`config.mk`:
```
export PLATFORM = asap7
export DESIGN_NAME = pc_gen
export DESIGN_NICKNAME = d
export VERILOG_FILES = /design/src/rtl/mips_pkg.sv /design/src/rtl/pc_ras.sv /design/src/rtl/pc_gen.sv
export SDC_FILE = /design/constraint.sdc
export NUM_CORES = 1
export LEC_CHECK = 0
export ABC_AREA = 1
export BUFFER_PORTS_ARGS = -buffer_cell BUFx2_ASAP7_75t_R
export CORE_UTILIZATION = 55
export CORNER = BC
export CTS_CLUSTER_SIZE = 28
export DETAILED_ROUTE_END_ITERATION = 6
export GPL_TIMING_DRIVEN = 0
export HOLD_SLACK_MARGIN = 15.0
export PLACE_DENSITY = 0.83
export SYNTH_ARGS = -nofsm -noshare
export SYNTH_HDL_FRONTEND = slang
export SYNTH_SLANG_ARGS = --single-unit
```
`constraint.sdc`:
```
# times in ps, capacitances in fF
create_clock -name clk_i -period 220 [get_ports clk_i]
set_input_delay 22 -clock clk_i [delete_from_list [all_inputs] [get_ports clk_i]]
set_output_delay 22 -clock clk_i [all_outputs]
set_load 1 [all_outputs]
```
`src/rtl/mips_pkg.sv`:
```
// Shared MIPS front-end definitions: default address map and next-PC source encoding.
package mips_pkg;

  localparam int unsigned AW_DEF        = 32;
  localparam int unsigned RAS_DEPTH_DEF = 4;
  localparam logic [31:0] RESET_VEC_DEF = 32'h0000_3000;
  localparam logic [31:0] EXC_VEC_DEF   = 32'h0000_4180;

  typedef enum logic [2:0] {
    NPC_EXC,
    NPC_HOLD,
    NPC_RAS,
    NPC_REDIR,
    NPC_SEQ
  } npc_src_e;

endpackage

```
`src/rtl/pc_ras.sv`:
```
// Circular return-address stack; a push when full overwrites the oldest entry.
module pc_ras #(
  parameter int unsigned DW    = 30,
  parameter int unsigned DEPTH = 4
) (
  input  logic          clk_i,
  input  logic          rst_ni,
  input  logic          push_i,
  input  logic          pop_i,
  input  logic [DW-1:0] push_data_i,
  output logic [DW-1:0] top_o,
  output logic          empty_o
);

  localparam int unsigned PTRW = $clog2(DEPTH);
  localparam int unsigned CNTW = PTRW + 1;

  logic [DW-1:0]   mem_q [DEPTH];
  logic [PTRW-1:0] wr_ptr_q, wr_ptr_d, top_ptr, wr_slot;
  logic [CNTW-1:0] cnt_q, cnt_d;
  logic            full, do_pop;

  assign top_ptr = wr_ptr_q - PTRW'(1);
  assign empty_o = (cnt_q == '0);
  assign full    = (cnt_q == CNTW'(DEPTH));
  assign do_pop  = pop_i & ~empty_o;
  assign top_o   = mem_q[top_ptr];
  // Pop+push replaces the current top in place.
  assign wr_slot = do_pop ? top_ptr : wr_ptr_q;

  always_comb begin
    wr_ptr_d = wr_ptr_q;
    cnt_d    = cnt_q;
    if (do_pop && !push_i) begin
      wr_ptr_d = top_ptr;
      cnt_d    = cnt_q - CNTW'(1);
    end else if (push_i && !do_pop) begin
      wr_ptr_d = wr_ptr_q + PTRW'(1);
      if (!full) cnt_d = cnt_q + CNTW'(1);
    end
  end

  always_ff @(posedge clk_i or negedge rst_ni) begin
    if (!rst_ni) begin
      wr_ptr_q <= '0;
      cnt_q    <= '0;
    end else begin
      wr_ptr_q <= wr_ptr_d;
      cnt_q    <= cnt_d;
    end
  end

  always_ff @(posedge clk_i) begin
    if (push_i) mem_q[wr_slot] <= push_data_i;
  end

endmodule

```
`src/rtl/pc_gen.sv`:
```
// Program counter with exception, RAS-predicted return, redirect and sequential next-PC selection.
module pc_gen
  import mips_pkg::*;
#(
  parameter int unsigned    AW        = AW_DEF,
  parameter logic [AW-1:0]  RESET_VEC = AW'(RESET_VEC_DEF),
  parameter logic [AW-1:0]  EXC_VEC   = AW'(EXC_VEC_DEF),
  parameter int unsigned    RAS_DEPTH = RAS_DEPTH_DEF
) (
  input  logic          clk_i,
  input  logic          rst_ni,
  input  logic          pc_wr_i,
  input  logic          exc_valid_i,
  input  logic          redirect_valid_i,
  input  logic [AW-3:0] redirect_pc_i,
  input  logic          call_i,
  input  logic          ret_i,
  input  logic          fetch_ready_i,
  output logic          fetch_valid_o,
  output logic [AW-3:0] pc_o,
  output logic [AW-3:0] epc_o,
  output logic          ras_empty_o
);

  localparam int unsigned PW = AW - 2;

  logic [PW-1:0] pc_q, pc_d, epc_q, epc_d, seq, ras_top;
  logic          fetch_valid_q, xfer, ras_push, ras_pop;
  npc_src_e      npc_src;

  assign xfer = fetch_valid_q & fetch_ready_i;
  assign seq  = pc_q + PW'(1);

  pc_ras #(
    .DW    (PW),
    .DEPTH (RAS_DEPTH)
  ) u_ras (
    .clk_i       (clk_i),
    .rst_ni      (rst_ni),
    .push_i      (ras_push),
    .pop_i       (ras_pop),
    .push_data_i (seq),
    .top_o       (ras_top),
    .empty_o     (ras_empty_o)
  );

  // Exception beats stall; stall beats any redirect; redirects win even without a transfer.
  always_comb begin
    npc_src  = NPC_HOLD;
    ras_push = 1'b0;
    ras_pop  = 1'b0;
    if (exc_valid_i) begin
      npc_src = NPC_EXC;
    end else if (!pc_wr_i) begin
      npc_src = NPC_HOLD;
    end else if (redirect_valid_i) begin
      ras_push = call_i;
      if (ret_i && !ras_empty_o) begin
        npc_src = NPC_RAS;
        ras_pop = 1'b1;
      end else begin
        npc_src = NPC_REDIR;
      end
    end else if (xfer) begin
      npc_src = NPC_SEQ;
    end
  end

  always_comb begin
    pc_d  = pc_q;
    epc_d = epc_q;
    case (npc_src)
      NPC_EXC: begin
        pc_d  = EXC_VEC[AW-1:2];
        epc_d = pc_q;
      end
      NPC_RAS:   pc_d = ras_top;
      NPC_REDIR: pc_d = redirect_pc_i;
      NPC_SEQ:   pc_d = seq;
      default:   pc_d = pc_q;
    endcase
  end

  always_ff @(posedge clk_i or negedge rst_ni) begin
    if (!rst_ni) begin
      pc_q          <= RESET_VEC[AW-1:2];
      epc_q         <= '0;
      fetch_valid_q <= 1'b0;
    end else begin
      pc_q          <= pc_d;
      epc_q         <= epc_d;
      fetch_valid_q <= 1'b1;
    end
  end

  assign pc_o          = pc_q;
  assign epc_o         = epc_q;
  assign fetch_valid_o = fetch_valid_q;

endmodule
```
Word-level counts from Yosys, hierarchy flattened. Memory sizes are Yosys's and may differ from the RTL's. Index checks and enable logic that the tools add are counted.

Register bits after elaboration: 66. Bits in writable memories: 120. Bits of input ports: 38. Logic and storage cells: 51. Memories: 1.

Add/sub/neg operators: 5. Equality and inequality tests: 5. Mux-type cells: 21. Bitwise logic cells: 3. Reduce and logical (&&, ||, !) cells: 11.

Memory list: u_ras.mem_q (words 4, width 30, read ports 1, clocked after Yosys merged registers in 0, wr ports 1, RTL line pc_ras.sv:18) `logic [DW-1:0] mem_q [DEPTH];`.

Operator list (count): case mux 30 bit (4 select lines) (1); adder 30 x 1 -> 30 bit (second input constant) (1); two-way mux 3 bit (7); two-way mux 1 bit (10); equality test 3 x 2 -> 1 bit (second input constant) (2); equality test 3 bit (second input constant) (2); logical NOT 3 bit (2); two-way mux 2 bit (3); nonzero test 4 bit (1); adder 3 x 1 -> 3 bit (second input constant) (1); logical AND 1 bit (3); logical NOT 1 bit (3); subtractor 3 x 1 -> 3 bit (second input constant) (1); adder 2 x 1 -> 2 bit (second input constant) (1); AND 1 bit (2); != test 2 bit (second input constant) (1); AND reduction 2 bit (1); nonzero test 2 bit (1); subtractor 2 x 1 -> 2 bit (second input constant) (1); NOT 1 bit (1).

Depth between registers and ports, before layout. Gate-level depths: netlist of run 1.

Depth after elaboration: 12. Depth in mapped cells: 10.

Cells and area by module. A second synthesis of run 1 with hierarchy kept.

Cell total of the unflattened synthesis: 1363. Area total of the unflattened synthesis: 183.708 sq um.

Modules (own cells, without submodules): pc_ras (times used 1, cells each 849, area an instance 118.710 sq um, sequential area each 36.887 sq um); pc_gen (times used 1, cells each 514, area an instance 64.998 sq um, sequential area each 23.124 sq um).

Worst setup path after synthesis of run 1. No wires, ideal clock.

Kind: register -> register. Start point: reg u_ras.cnt_q[0]. End point: reg pc_q[6], in the netlist pc_o[6]. Data arrival time: 211.5 ps. Required time: 204.9 ps. Path slack: -6.6 ps. Stages on the path, launching flop included: 9. Path buffers: 2. Clock period less this slack: 226.6 ps. Cell sequence: DFFASRHQNx1 > NAND2x2 > OAI21x1 > NOR2x2 > BUFx3 > BUFx3 > OA21x2 > NOR2x1 > AOI21x1.

Word-level cells in the longest chain between the ends: 9. Elaborated cells on any way between the ends: 13. Classes of those cells: eq/ne: 3; mux: 5; reduce/logical: 5.

Ends and longest elaborated chain: from (decl) (RTL line pc_ras.sv:20) `logic [CNTW-1:0] cnt_q, cnt_d;`; from (signal assigned) (RTL line pc_ras.sv:49) `cnt_q <= cnt_d;`; logical NOT 3 bit * (RTL line pc_ras.sv:24) `assign empty_o = (cnt_q == '0);`; logical NOT 1 bit * (RTL line pc_gen.sv:58) `if (ret_i && !ras_empty_o) begin`; logical AND 1 bit * (RTL line pc_gen.sv:58); two-way mux 1 bit * (RTL line pc_gen.sv:58); two-way mux 3 bit * (RTL line pc_gen.sv:56) `end else if (redirect_valid_i) begin`; two-way mux 3 bit * (RTL line pc_gen.sv:54) `end else if (!pc_wr_i) begin`; two-way mux 3 bit * (RTL line pc_gen.sv:52) `if (exc_valid_i) begin`; equality test 3 bit, or another cell as far along (RTL line pc_gen.sv:72) `case (npc_src)`; case mux 30 bit (4 select lines) / nonzero test 4 bit (equally long branches); to (signal assigned) (RTL line pc_gen.sv:86) `pc_q <= RESET_VEC[AW-1:2];`; to (signal assigned) (RTL line pc_gen.sv:90) `pc_q <= pc_d;`; to (decl) (RTL line pc_gen.sv:27) `logic [PW-1:0] pc_q, pc_d, epc_q, epc_d, seq, ras_top;`.

Every way passes the cells marked *; elsewhere a longest branch is shown, timed or not. A chain may end at the register's enable or synchronous reset.

Worst setup path in the final report of run 1.
Start point: reg u_ras.cnt_q[1]. End point: mem u_ras.mem_q[3][5].

Word-level cells in the longest chain between the ends: 9. Elaborated cells on any way between the ends: 10. Classes of those cells: mux: 5; bitwise: 2; reduce/logical: 3.

Ends and longest elaborated chain: logical NOT 3 bit * (RTL line pc_ras.sv:24); logical NOT 1 bit (RTL line pc_gen.sv:58); logical AND 1 bit (RTL line pc_gen.sv:58); two-way mux 1 bit (RTL line pc_gen.sv:58); two-way mux 1 bit (RTL line pc_gen.sv:56); two-way mux 1 bit (RTL line pc_gen.sv:54); two-way mux 1 bit (RTL line pc_gen.sv:52); AND 1 bit * (RTL line pc_ras.sv:26) `assign do_pop = pop_i & ~empty_o;`; two-way mux 2 bit * (RTL line pc_ras.sv:29) `assign wr_slot = do_pop ? top_ptr : wr_ptr_q;`; to (decl) (RTL line pc_ras.sv:18).

Marked as above.

==> results.txt, run 1 <==
cell family with most CP delay = compound AO/OA/AOI/OAI gates
Synth async-reset ratio = 35.5%
Worst setup EP type = flip-flop
core box area = 285 sq um
RSZ-0062 raised after global routing = yes
CTS Root Buffer Type = BUFx4
Pwr per Cell Area = 30,400 nW/um^2
Final period util = 100%
clk sinks = 186
LEAKAGE = 0.110 uW
final setup vio count = 1
Slowest cell on crit path = DFFASRHQNx1
largest net degree at the start of global routing = 63
minimum clock period = 220 ps
worst r2r dst = u_ras.mem_q[3][5]
antenna cells = 0
most frequent cell after synthesis = OAI21x1
Die W = 19.0 microns
CP dominant cell by count = OAI21x1
switch share = 40.8%
Detail Route Antenna Nets = 0
Reg2Reg Setup Slack = -0.04 ps
Worst VDD drop = 0.0113 V
first-pass GRT wire length = 5840 microns
worst-path cell chain = NAND2x2, OAI21x1, NOR2x2, BUFx6f, NAND2x1, OAI21x1, BUFx4f, OAI21x1, OAI21x1
Max Cap Viol = 0
largest area contributor in the netlist = DFFHQNx1
Pint = 3510 uW
Fmax = 4540 MHz
share of layout cells above drive strength 1 = 27.4%
Cell Area, Synth = 160 sq um
Placement Rows = 62
hpwl dp = 2690 microns
Distinct cells, synth = 29
CP bufs+invs = 2
register bit total from synthesis = 186
Worst Max-Slew Pin Slew = 251 ps
final wirelength = 3800 microns
CTS Buffer Depth = 2
synth top area cells = DFFHQNx1 22%, OAI21x1 21%, DFFASRHQNx1 16%, NOR2x1 7.8%, INVx1 6.4%
worst setup path start = u_ras.cnt_q[1]
Gate Count Post-Synth = 1,266
drt first-iter violations = 268
clock group share of total power = 19.4%
Port-buffer cells = 98
top cell type's share of synthesized area = 21.9%
cts bufs inserted = 17
vias in the first global route = 11,282
Flop pwr share = 35.4%
Starting Density = 56.1%
Max Slew Vio Count = 0
Final Skew = 5.36 ps
final hold violations = 0
Die Y = 19.0 microns
Routed wire per std cell = 2.17 microns
via count = 12,481
headroom to the max-slew limit = 21.5%
die area = 363 sq um
setup ws final = -0.0421 ps
sw power = 2420 uW
Critical path destination = u_ras.mem_q[3][5]
gpl congestion = 0.575
Hold WC Path Type = in -> async
R2R cell count = 9
kind of critical path = reg -> reg
Max FO, Critical Path = 10
failing checks = negative setup slack
most frequent cells after synthesis = 286 x OAI21x1, 233 x INVx1, 143 x NOR2x1, 120 x DFFHQNx1, 106 x NAND2x1
Arr. time, crit path = 281 ps
DR vias/cell = 7.13
Synthesis Warnings = 1
Startpoint Class = flip-flop
H-tree depth = 4
num ports = 100
register area share after synthesis = 37.5%
mean area per synthesized cell = 0.126 sq um
GR Util All Layers = 12.7%
Comb power frac = 45.1%
worst skew pair latency = 66 ps
Required @ worst endpoint = 281 ps
clock slew at reported path FFs = 16 ps
final core utilization = 68.6%
fin nets = 1,651
max incr delay on CP = 50 ps
grt ovf = 0
most common flop cell mapped by yosys = DFFHQNx1
CTS tree = built
CP Depth = 9
# DRC = 0
status = complete, but fails checks
Hold Slack = 14.1 ps
Area Overhead vs Synth = 22.1%
number of iterations in the first detailed-routing pass = 4
FF-to-FF Start = u_ras.cnt_q[1]
## layout make-up
class | instances | area, sq um
Fill cell | 1278 | 89.5
Multi-Input combinational cell | 770 | 85.1
Sequential cell | 186 | 60.0
Timing Repair Buffer | 262 | 20.2
Inverter | 238 | 10.6
Buffer | 71 | 6.93
Clock buffer | 22 | 4.72
Tap cell | 124 | 3.62
Tie cell | 67 | 2.93
Clock inverter | 10 | 1.14
## routing by layer
layer | track usage, % | part of all wire [%] | up-vias | routed length (microns)
M7 | 0 | 0 | - | 0
M6 | 0 | 0.079 | 0 | 3
M5 | 3.39 | 3.1 | 2 | 119
M4 | 2.51 | 13 | 105 | 485
M3 | 27.2 | 52 | 945 | 1980
M2 | 28.5 | 32 | 6760 | 1220
M1 | - | - | 4669 | -
## power by group through the flow
stage / clock, uW / combinational (uW) / sequential [uW]
2_1_floorplan: 0 / 2090 / 2120
3_3_place_gp: 0 / 2410 / 2140
3_5_place_dp: 0 / 2440 / 2150
4_1_cts: 1160 / 2580 / 2100
5_1_grt: 1200 / 2790 / 2120
6_report: 1160 / 2680 / 2100
## logic make-up (layout without fill, tap and decap cells)
group                     count (synthesis)  after routing  synth area share (%)
AOI/OAI and AO/OA                       445            445                  32.5
xor gates and xnor gates                 13             13                  1.30
buffers and inverters                   309            603                  9.94
DFF                                     186            186                  37.5
other                                     1             67                0.0274
and+or+nand+nor                         312            312                  18.7
## placed cells by master, fill, tap and decap left out, types with 2 or more instances in the layout
cell,count
AND2x2,8
AND3x1,6
AO21x1,43
AO22x1,39
AO31x2,2
AOI21x1,47
AOI22x1,12
BUFx10,16
BUFx2,248
BUFx24,2
BUFx3,49
BUFx4f,18
BUFx6f,19
DFFASRHQNx1,66
DFFHQNx1,120
INVx1,227
INVx2,11
INVx3,2
INVx4,3
INVx5,3
NAND2x1,96
NAND2x2,14
NAND3x1,21
NOR2x1,134
NOR2x2,12
NOR3x1,9
OA21x2,10
OAI21x1,286
OAI22x1,5
OR2x2,9
TIEHIx1,67
XNOR2x2,2
XOR2x2,11
## sequential cells by signal, indices dropped and copies added (netlist names)
name and count:
u_ras.wr_ptr_q 2, pc_o 30, epc_o 30, u_ras.mem_q 120, u_ras.cnt_q 3, fetch_valid_o 1
## repair_timing
item / CTS / global route
gates cloned: 0 / 6
gates resized for setup: 41 / 60
endpoints found under the setup margin: 155 / 143
hold buffers: 116 / 0
endpoints found under the hold margin: 82 / 0
pin swaps: 8 / 12
setup buffers: 17 / 25
## through the flow
stage / setup TNS, ps / std cells / setup WS (ps) / instance area, sq um / total power, uW
after detailed placement: -5336 / 1554 / -39.5 / 174 / 4590
after floorplan: -727 / 1332 / -6.49 / 163 / 4220
after global placement: -4858 / 1554 / -36.5 / 174 / 4550
after CTS: -0.371 / 1719 / -0.291 / 191 / 5840
after global routing: -127 / 1750 / -5.00 / 195 / 6110
final: -0.0421 / 1750 / -0.0421 / 195 / 5940
## how the worst min path moves through the flow
stage | start | endpoint | cells past startpoint
after floorplan | rst_ni | pc_o[10] | 0
after global placement | redirect_pc_i[0] | pc_o[0] | 3
after detailed placement | redirect_pc_i[0] | pc_o[0] | 3
after CTS | redirect_pc_i[27] | pc_o[27] | 8
after global routing | redirect_pc_i[0] | pc_o[0] | 7
final | rst_ni | pc_o[19] | 2
Power figures use the tool's default switching activity.
==> inputs of run 2 (changes only) <==
- ABC_AREA: 1 -> not set
- CORE_UTILIZATION: 55 -> 37
- PLACE_DENSITY: 0.83 -> 0.62
==> run 2 against run 1 <==
The flow still finishes with violations (negative setup slack). Via count is 11% lower. Clock power is essentially flat. Wire length fell by 0.18%. First-iteration DRC count is 12% lower. Maximum frequency down 4.7%. Critical path type unchanged. Largest power group unchanged.
==> results.txt, run 2 <==
CTS Root Buffer Type = BUFx4
RSZ-0062 raised after global routing = yes
headroom to the max-slew limit = 24.1%
Area Overhead vs Synth = 23.1%
M3 Resource Use GR = 20.0%
vias in the first global route = 9,565
most common flop cell mapped by yosys = DFFHQNx1
Pwr per Cell Area = 35,300 nW/um^2
cts bufs inserted = 17
most frequent cells after synthesis = 222 x NAND2x1, 173 x OA21x2, 129 x INVx1, 120 x DFFHQNx1, 76 x BUFx2
kind of critical path = reg -> reg
final hold violations = 0
GR Util All Layers = 9.89%
final wirelength = 3790 microns
Required @ worst endpoint = 270 ps
Biggest register = u_ras.mem_q
Cell Area, Synth = 139 sq um
Hold WC Path Type = in -> async
top cell type's share of synthesized area = 25.2%
mean area per synthesized cell = 0.131 sq um
via count = 11,046
Detail Route Antenna Nets = 0
DP Area = 153 sq um
Worst VDD drop = 0.00849 V
Placement Rows = 71
Die W = 21.4 microns
Fmax = 4330 MHz
Layout fillers = 1,892
setup ws final = -10.8 ps
largest area contributor in the netlist = DFFHQNx1
Synthesis Warnings = 1
LEAKAGE = 0.105 uW
share of layout cells above drive strength 1 = 46.4%
wire length on M2 = 1480 microns
DR vias/cell = 7.23
clock slew at reported path FFs = 14 ps
Startpoint Class = flip-flop
CTS tree = built
Setup TNS = -142 ps
most frequent cells in the layout = 227 x BUFx2, 220 x NAND2x1, 173 x OA21x2, 127 x INVx1, 120 x DFFHQNx1
hpwl dp = 2610 microns
Worst setup EP type = flip-flop
gr busiest metal = M2
H-tree depth = 4
Arr. time, crit path = 281 ps
first-pass GRT wire length = 5560 microns
Die Y = 21.4 microns
number of iterations in the first detailed-routing pass = 5
Max Cap Viol = 0
num ports = 100
status = complete, but fails checks
Final Skew = 5.26 ps
most frequent cell after synthesis = NAND2x1
die area = 457 sq um
fin nets = 1,411
most common cell after layout, fill and taps aside = BUFx2
Synth async-reset ratio = 35.5%
largest net degree at the start of global routing = 67
final setup vio count = 39
failing checks = negative setup slack
Design Area, Final = 171 sq um
routed wl M3 = 1860 microns
Max FO, Critical Path = 7
Port-buffer cells = 97
synth top area cells = DFFHQNx1 25%, DFFASRHQNx1 18%, NAND2x1 14%, OA21x2 13%, OA211x2 6.0%
antenna cells = 0
clk sinks = 186
Final period util = 105%
core box area = 371 sq um
Distinct cells, synth = 39
Routed wire per std cell = 2.48 microns
register area share after synthesis = 43.1%
grt ovf = 0
minimum clock period = 231 ps
drt first-iter violations = 235
Gate Count Post-Synth = 1,060
Worst Max-Slew Pin Slew = 243 ps
CTS Buffer Depth = 2
M2 GRT Util = 23.2%
GRT M4 Usage = 2.28%
Hold Slack = 17.6 ps
Max Slew Vio Count = 0
worst skew pair latency = 66 ps
DP Worst Slack = -39.0 ps
register bit total from synthesis = 186
final core utilization = 46.2%
Routed M4 length = 343 microns
Largest register FFs = 120
gpl congestion = 0.597
# DRC = 0
Starting Density = 37.5%
==> run 2: through the flow <==
step,power (uW),std cells
floorplan,4360,1126
global placement,4700,1365
detailed placement,4710,1365
CTS,5980,1503
global route,6210,1528
finish,6040,1528
==> run 2: final timing paths <==
check	start	end	slack (ps)	depth (start not counted)
setup / recovery	pc_o[3]	pc_o[21]	-11	6
max in group asynchronous	rst_ni	pc_o[11]	113	3
setup reg to reg	pc_o[3]	pc_o[21]	-11	6
min in group clk_i	ret_i	u_ras.cnt_q[2]	18	5
hold / removal	rst_ni	epc_o[3]	18	3
hold reg to reg	u_ras.mem_q[1][3]	u_ras.mem_q[1][3]	44	2
==> run 2: report_power, final <==
group / total [uW] / internal, uW / switching (uW)
registers: 2380 / 2010 / 363
clock network: 1190 / 684 / 503
logic: 2480 / 1400 / 1080
==> run 2: cell families (layout without fill, tap and decap cells) <==
family / Yosys count / after routing / synth area share [%]
simple gates: 325 / 325 / 21.1
compound gates: 319 / 320 / 25.1
buf+inv: 209 / 468 / 8.40
flops: 186 / 186 / 43.1
xor+xnor: 20 / 20 / 2.31
other cells: 1 / 67 / 0.0314
==> run 2: timing repair <==
item	CTS	global route
endpoints found under the setup margin	153	143
hold buffers	77	4
resized for setup	24	33
pin swaps	19	24
endpoints found under the hold margin	104	16
setup buffers	28	20
cloned	1	5
==> run 2: area by class of cell <==
cell class / count / area, sq um / share of cell area, %
well taps: 142 / 4.14 / 2.42
inverters: 130 / 5.74 / 3.36
flip-flops and latches: 186 / 60.0 / 35.1
multi-input cells: 665 / 67.8 / 39.6
clock inverters: 8 / 0.656 / 0.383
clock buffers: 24 / 5.18 / 3.02
tie cells: 67 / 2.93 / 1.71
plain buffers: 75 / 6.78 / 3.96
repair buffers: 231 / 17.9 / 10.5
==> run 2: critical path: stages, from the launching register on <==
cell         delay [ps]
DFFASRHQNx1          44
OR5x2                42
OR3x2                38
BUFx3                22
OR3x1                21
XNOR2x2              26
AO221x1              19
==> run 2: metal layers <==
layer  vias up  part of all wire, %
M3         671                   49
M1        4101                    -
M5           0                  2.9
M7           -                    0
M4         100                  9.0
M2        6174                   39
M6           0                    0
==> inputs of run 3 (changes only) <==
- CTS_BUF_LIST: not set -> BUFx2_ASAP7_75t_R
- PLACE_DENSITY: 0.62 -> 0.68
- clock period: 220 -> 296 ps (I/O delays scaled with it)
==> run 3 against run 2 <==
The flow now finishes without violations. Sequential power is 26% lower. Via count down 3.4%. Global-route usage is 0.77 points lower. Hold slack better by 2.8 ps. Largest power group is now sequential cells. Critical path type unchanged. Setup slack better by 30 ps. Clock power down 61%. Wire length shrank 8.3%. Final cell count decreased by 3.8%. Die area did not move. Sequential share of layout area increased by 2.1 points. Combinational power is 31% lower.
==> results.txt, run 3 (same netlist as run 2, synthesis figures left out) <==
Max Slew Vio Count = 0
Pwr Total = 3960 uW
Final period util = 93.4%
CTS Root Buffer Type = BUFx2
clock slew at reported path FFs = 37 ps
drt first-iter violations = 295
num ports = 100
Fmax = 3620 MHz
number of iterations in the first detailed-routing pass = 6
Die W = 21.4 microns
share of layout cells above drive strength 1 = 43.3%
Area Overhead vs Synth = 16.0%
DP Worst Slack = 35.6 ps
hpwl dp = 2560 microns
wire length on M2 = 1280 microns
DR vias/cell = 7.26
cts bufs inserted = 17
Placement Rows = 71
kind of critical path = reg -> reg
# DRC = 0
Max FO, Critical Path = 10
Pwr per Cell Area = 24,500 nW/um^2
CTS Buffer Depth = 2
worst skew pair latency = 66 ps
sw power = 1390 uW
gpl congestion = 0.598
Slowest cell on crit path = DFFASRHQNx1
Max Cap Viol = 0
Worst VDD drop = 0.00553 V
most common cell after layout, fill and taps aside = BUFx2
Hold WC Path Type = in -> reg
final wirelength = 3480 microns
first-pass GRT wire length = 5220 microns
Detail Route Antenna Nets = 0
H-tree depth = 4
status = finished clean
Die Y = 21.4 microns
core box area = 371 sq um
final hold violations = 0
headroom to the max-slew limit = 25.7%
Comb power frac = 43.4%
Final Skew = 7.60 ps
GR Util All Layers = 9.12%
fin nets = 1,353
Post-CTS Setup Inserts = 0
clk sinks = 186
CTS tree = built
Worst setup EP type = flip-flop
worst-path cell chain = NAND3x1, NAND2x1, BUFx2, AND2x2, AO222x2, BUFx2, AO21x1
Startpoint Class = flip-flop
switch share = 35.0%
most frequent cells in the layout = 263 x BUFx2, 222 x NAND2x1, 173 x OA21x2, 132 x INVx1, 120 x DFFHQNx1
Starting Density = 37.5%
Arr. time, crit path = 338 ps
Biggest register = u_ras.mem_q
CP dominant cell by count = BUFx2
Largest register FFs = 120
via count = 10,669
minimum clock period = 276 ps
Setup TNS = 0 ps
CTS resizes = 0
RSZ-0062 raised after global routing = no
routed wl M3 = 1720 microns
Port-buffer cells = 97
final setup vio count = 0
largest net degree at the start of global routing = 67
antenna cells = 0
grt ovf = 0
max incr delay on CP = 63 ps
Pint = 2570 uW
Worst Max-Slew Pin Slew = 238 ps
Flop pwr share = 44.7%
Required @ worst endpoint = 357 ps
setup ws final = 19.5 ps
die area = 457 sq um
vias in the first global route = 9,449
clock group share of total power = 11.8%
Routed wire per std cell = 2.37 microns
Routed M4 length = 369 microns
LEAKAGE = 0.0918 uW
run 3: timing repair:
action                                 in CTS  in global routing
endpoints found under the hold margin      89                 12
hold buffers                               63                 10
setup endpoints to repair                   0                  0
run 3: metal layers:
layer / share of wire (%) / up-vias / track usage (%)
M7: 0 / - / 0.0617
M6: 0.029 / 0 / 0.0137
M5: 3.1 / 2 / 2.38
M4: 11 / 108 / 1.88
M3: 50 / 688 / 19.2
M2: 37 / 5887 / 20.7
M1: - / 3984 / -
run 3: worst max-delay path: cells and delay by family (launching register included):
family / cells / cell delay, ps
DFF: 1 / 63
and+or+nand+nor: 3 / 103
AOI/OAI and AO/OA: 2 / 44
buffers and inverters: 2 / 53
run 3: power by group through the flow:
stage / Combinational [uW] / Sequential [uW] / Clock (uW)
2_1_floorplan: 1450 / 1780 / 0
3_3_place_gp: 1670 / 1800 / 0
3_5_place_dp: 1680 / 1810 / 0
4_1_cts: 1710 / 1770 / 472
5_1_grt: 1790 / 1790 / 498
6_report: 1720 / 1770 / 468
run 3: worst paths after layout:
check | endpoint | startpoint | cells past startpoint | slack, ps
min | u_ras.cnt_q[0] | ret_i | 5 | 20
min reg2reg | u_ras.mem_q[1][3] | u_ras.mem_q[1][3] | 2 | 46
max in group asynchronous | pc_o[10] | rst_ni | 3 | 188
min in group asynchronous | epc_o[4] | rst_ni | 3 | 25
max | pc_o[9] | u_ras.cnt_q[0] | 7 | 20
max reg2reg | pc_o[9] | u_ras.cnt_q[0] | 7 | 20
run 3: metrics by stage:
step,std cells,hold WS [ps],utilization (%),cell area [sq um]
after floorplan,1126,3.81,-,142
after global placement,1365,43.8,41.3,153
after detailed placement,1365,44.1,41.3,153
after CTS,1460,15.3,43.4,161
after global routing,1470,15.5,43.6,161
final,1470,20.3,43.6,161
run 3: cell type report:
type                    count  area (sq um)
plain buffers              79          5.98
clock buffers              17          1.24
clock inverters            15          1.66
fillers                  1834           209
inverters                 130          5.70
multi-input cells         664          67.3
flip-flops and latches    186          60.0
well taps                 142          4.14
tie cells                  67          2.93
repair buffers            170          12.4
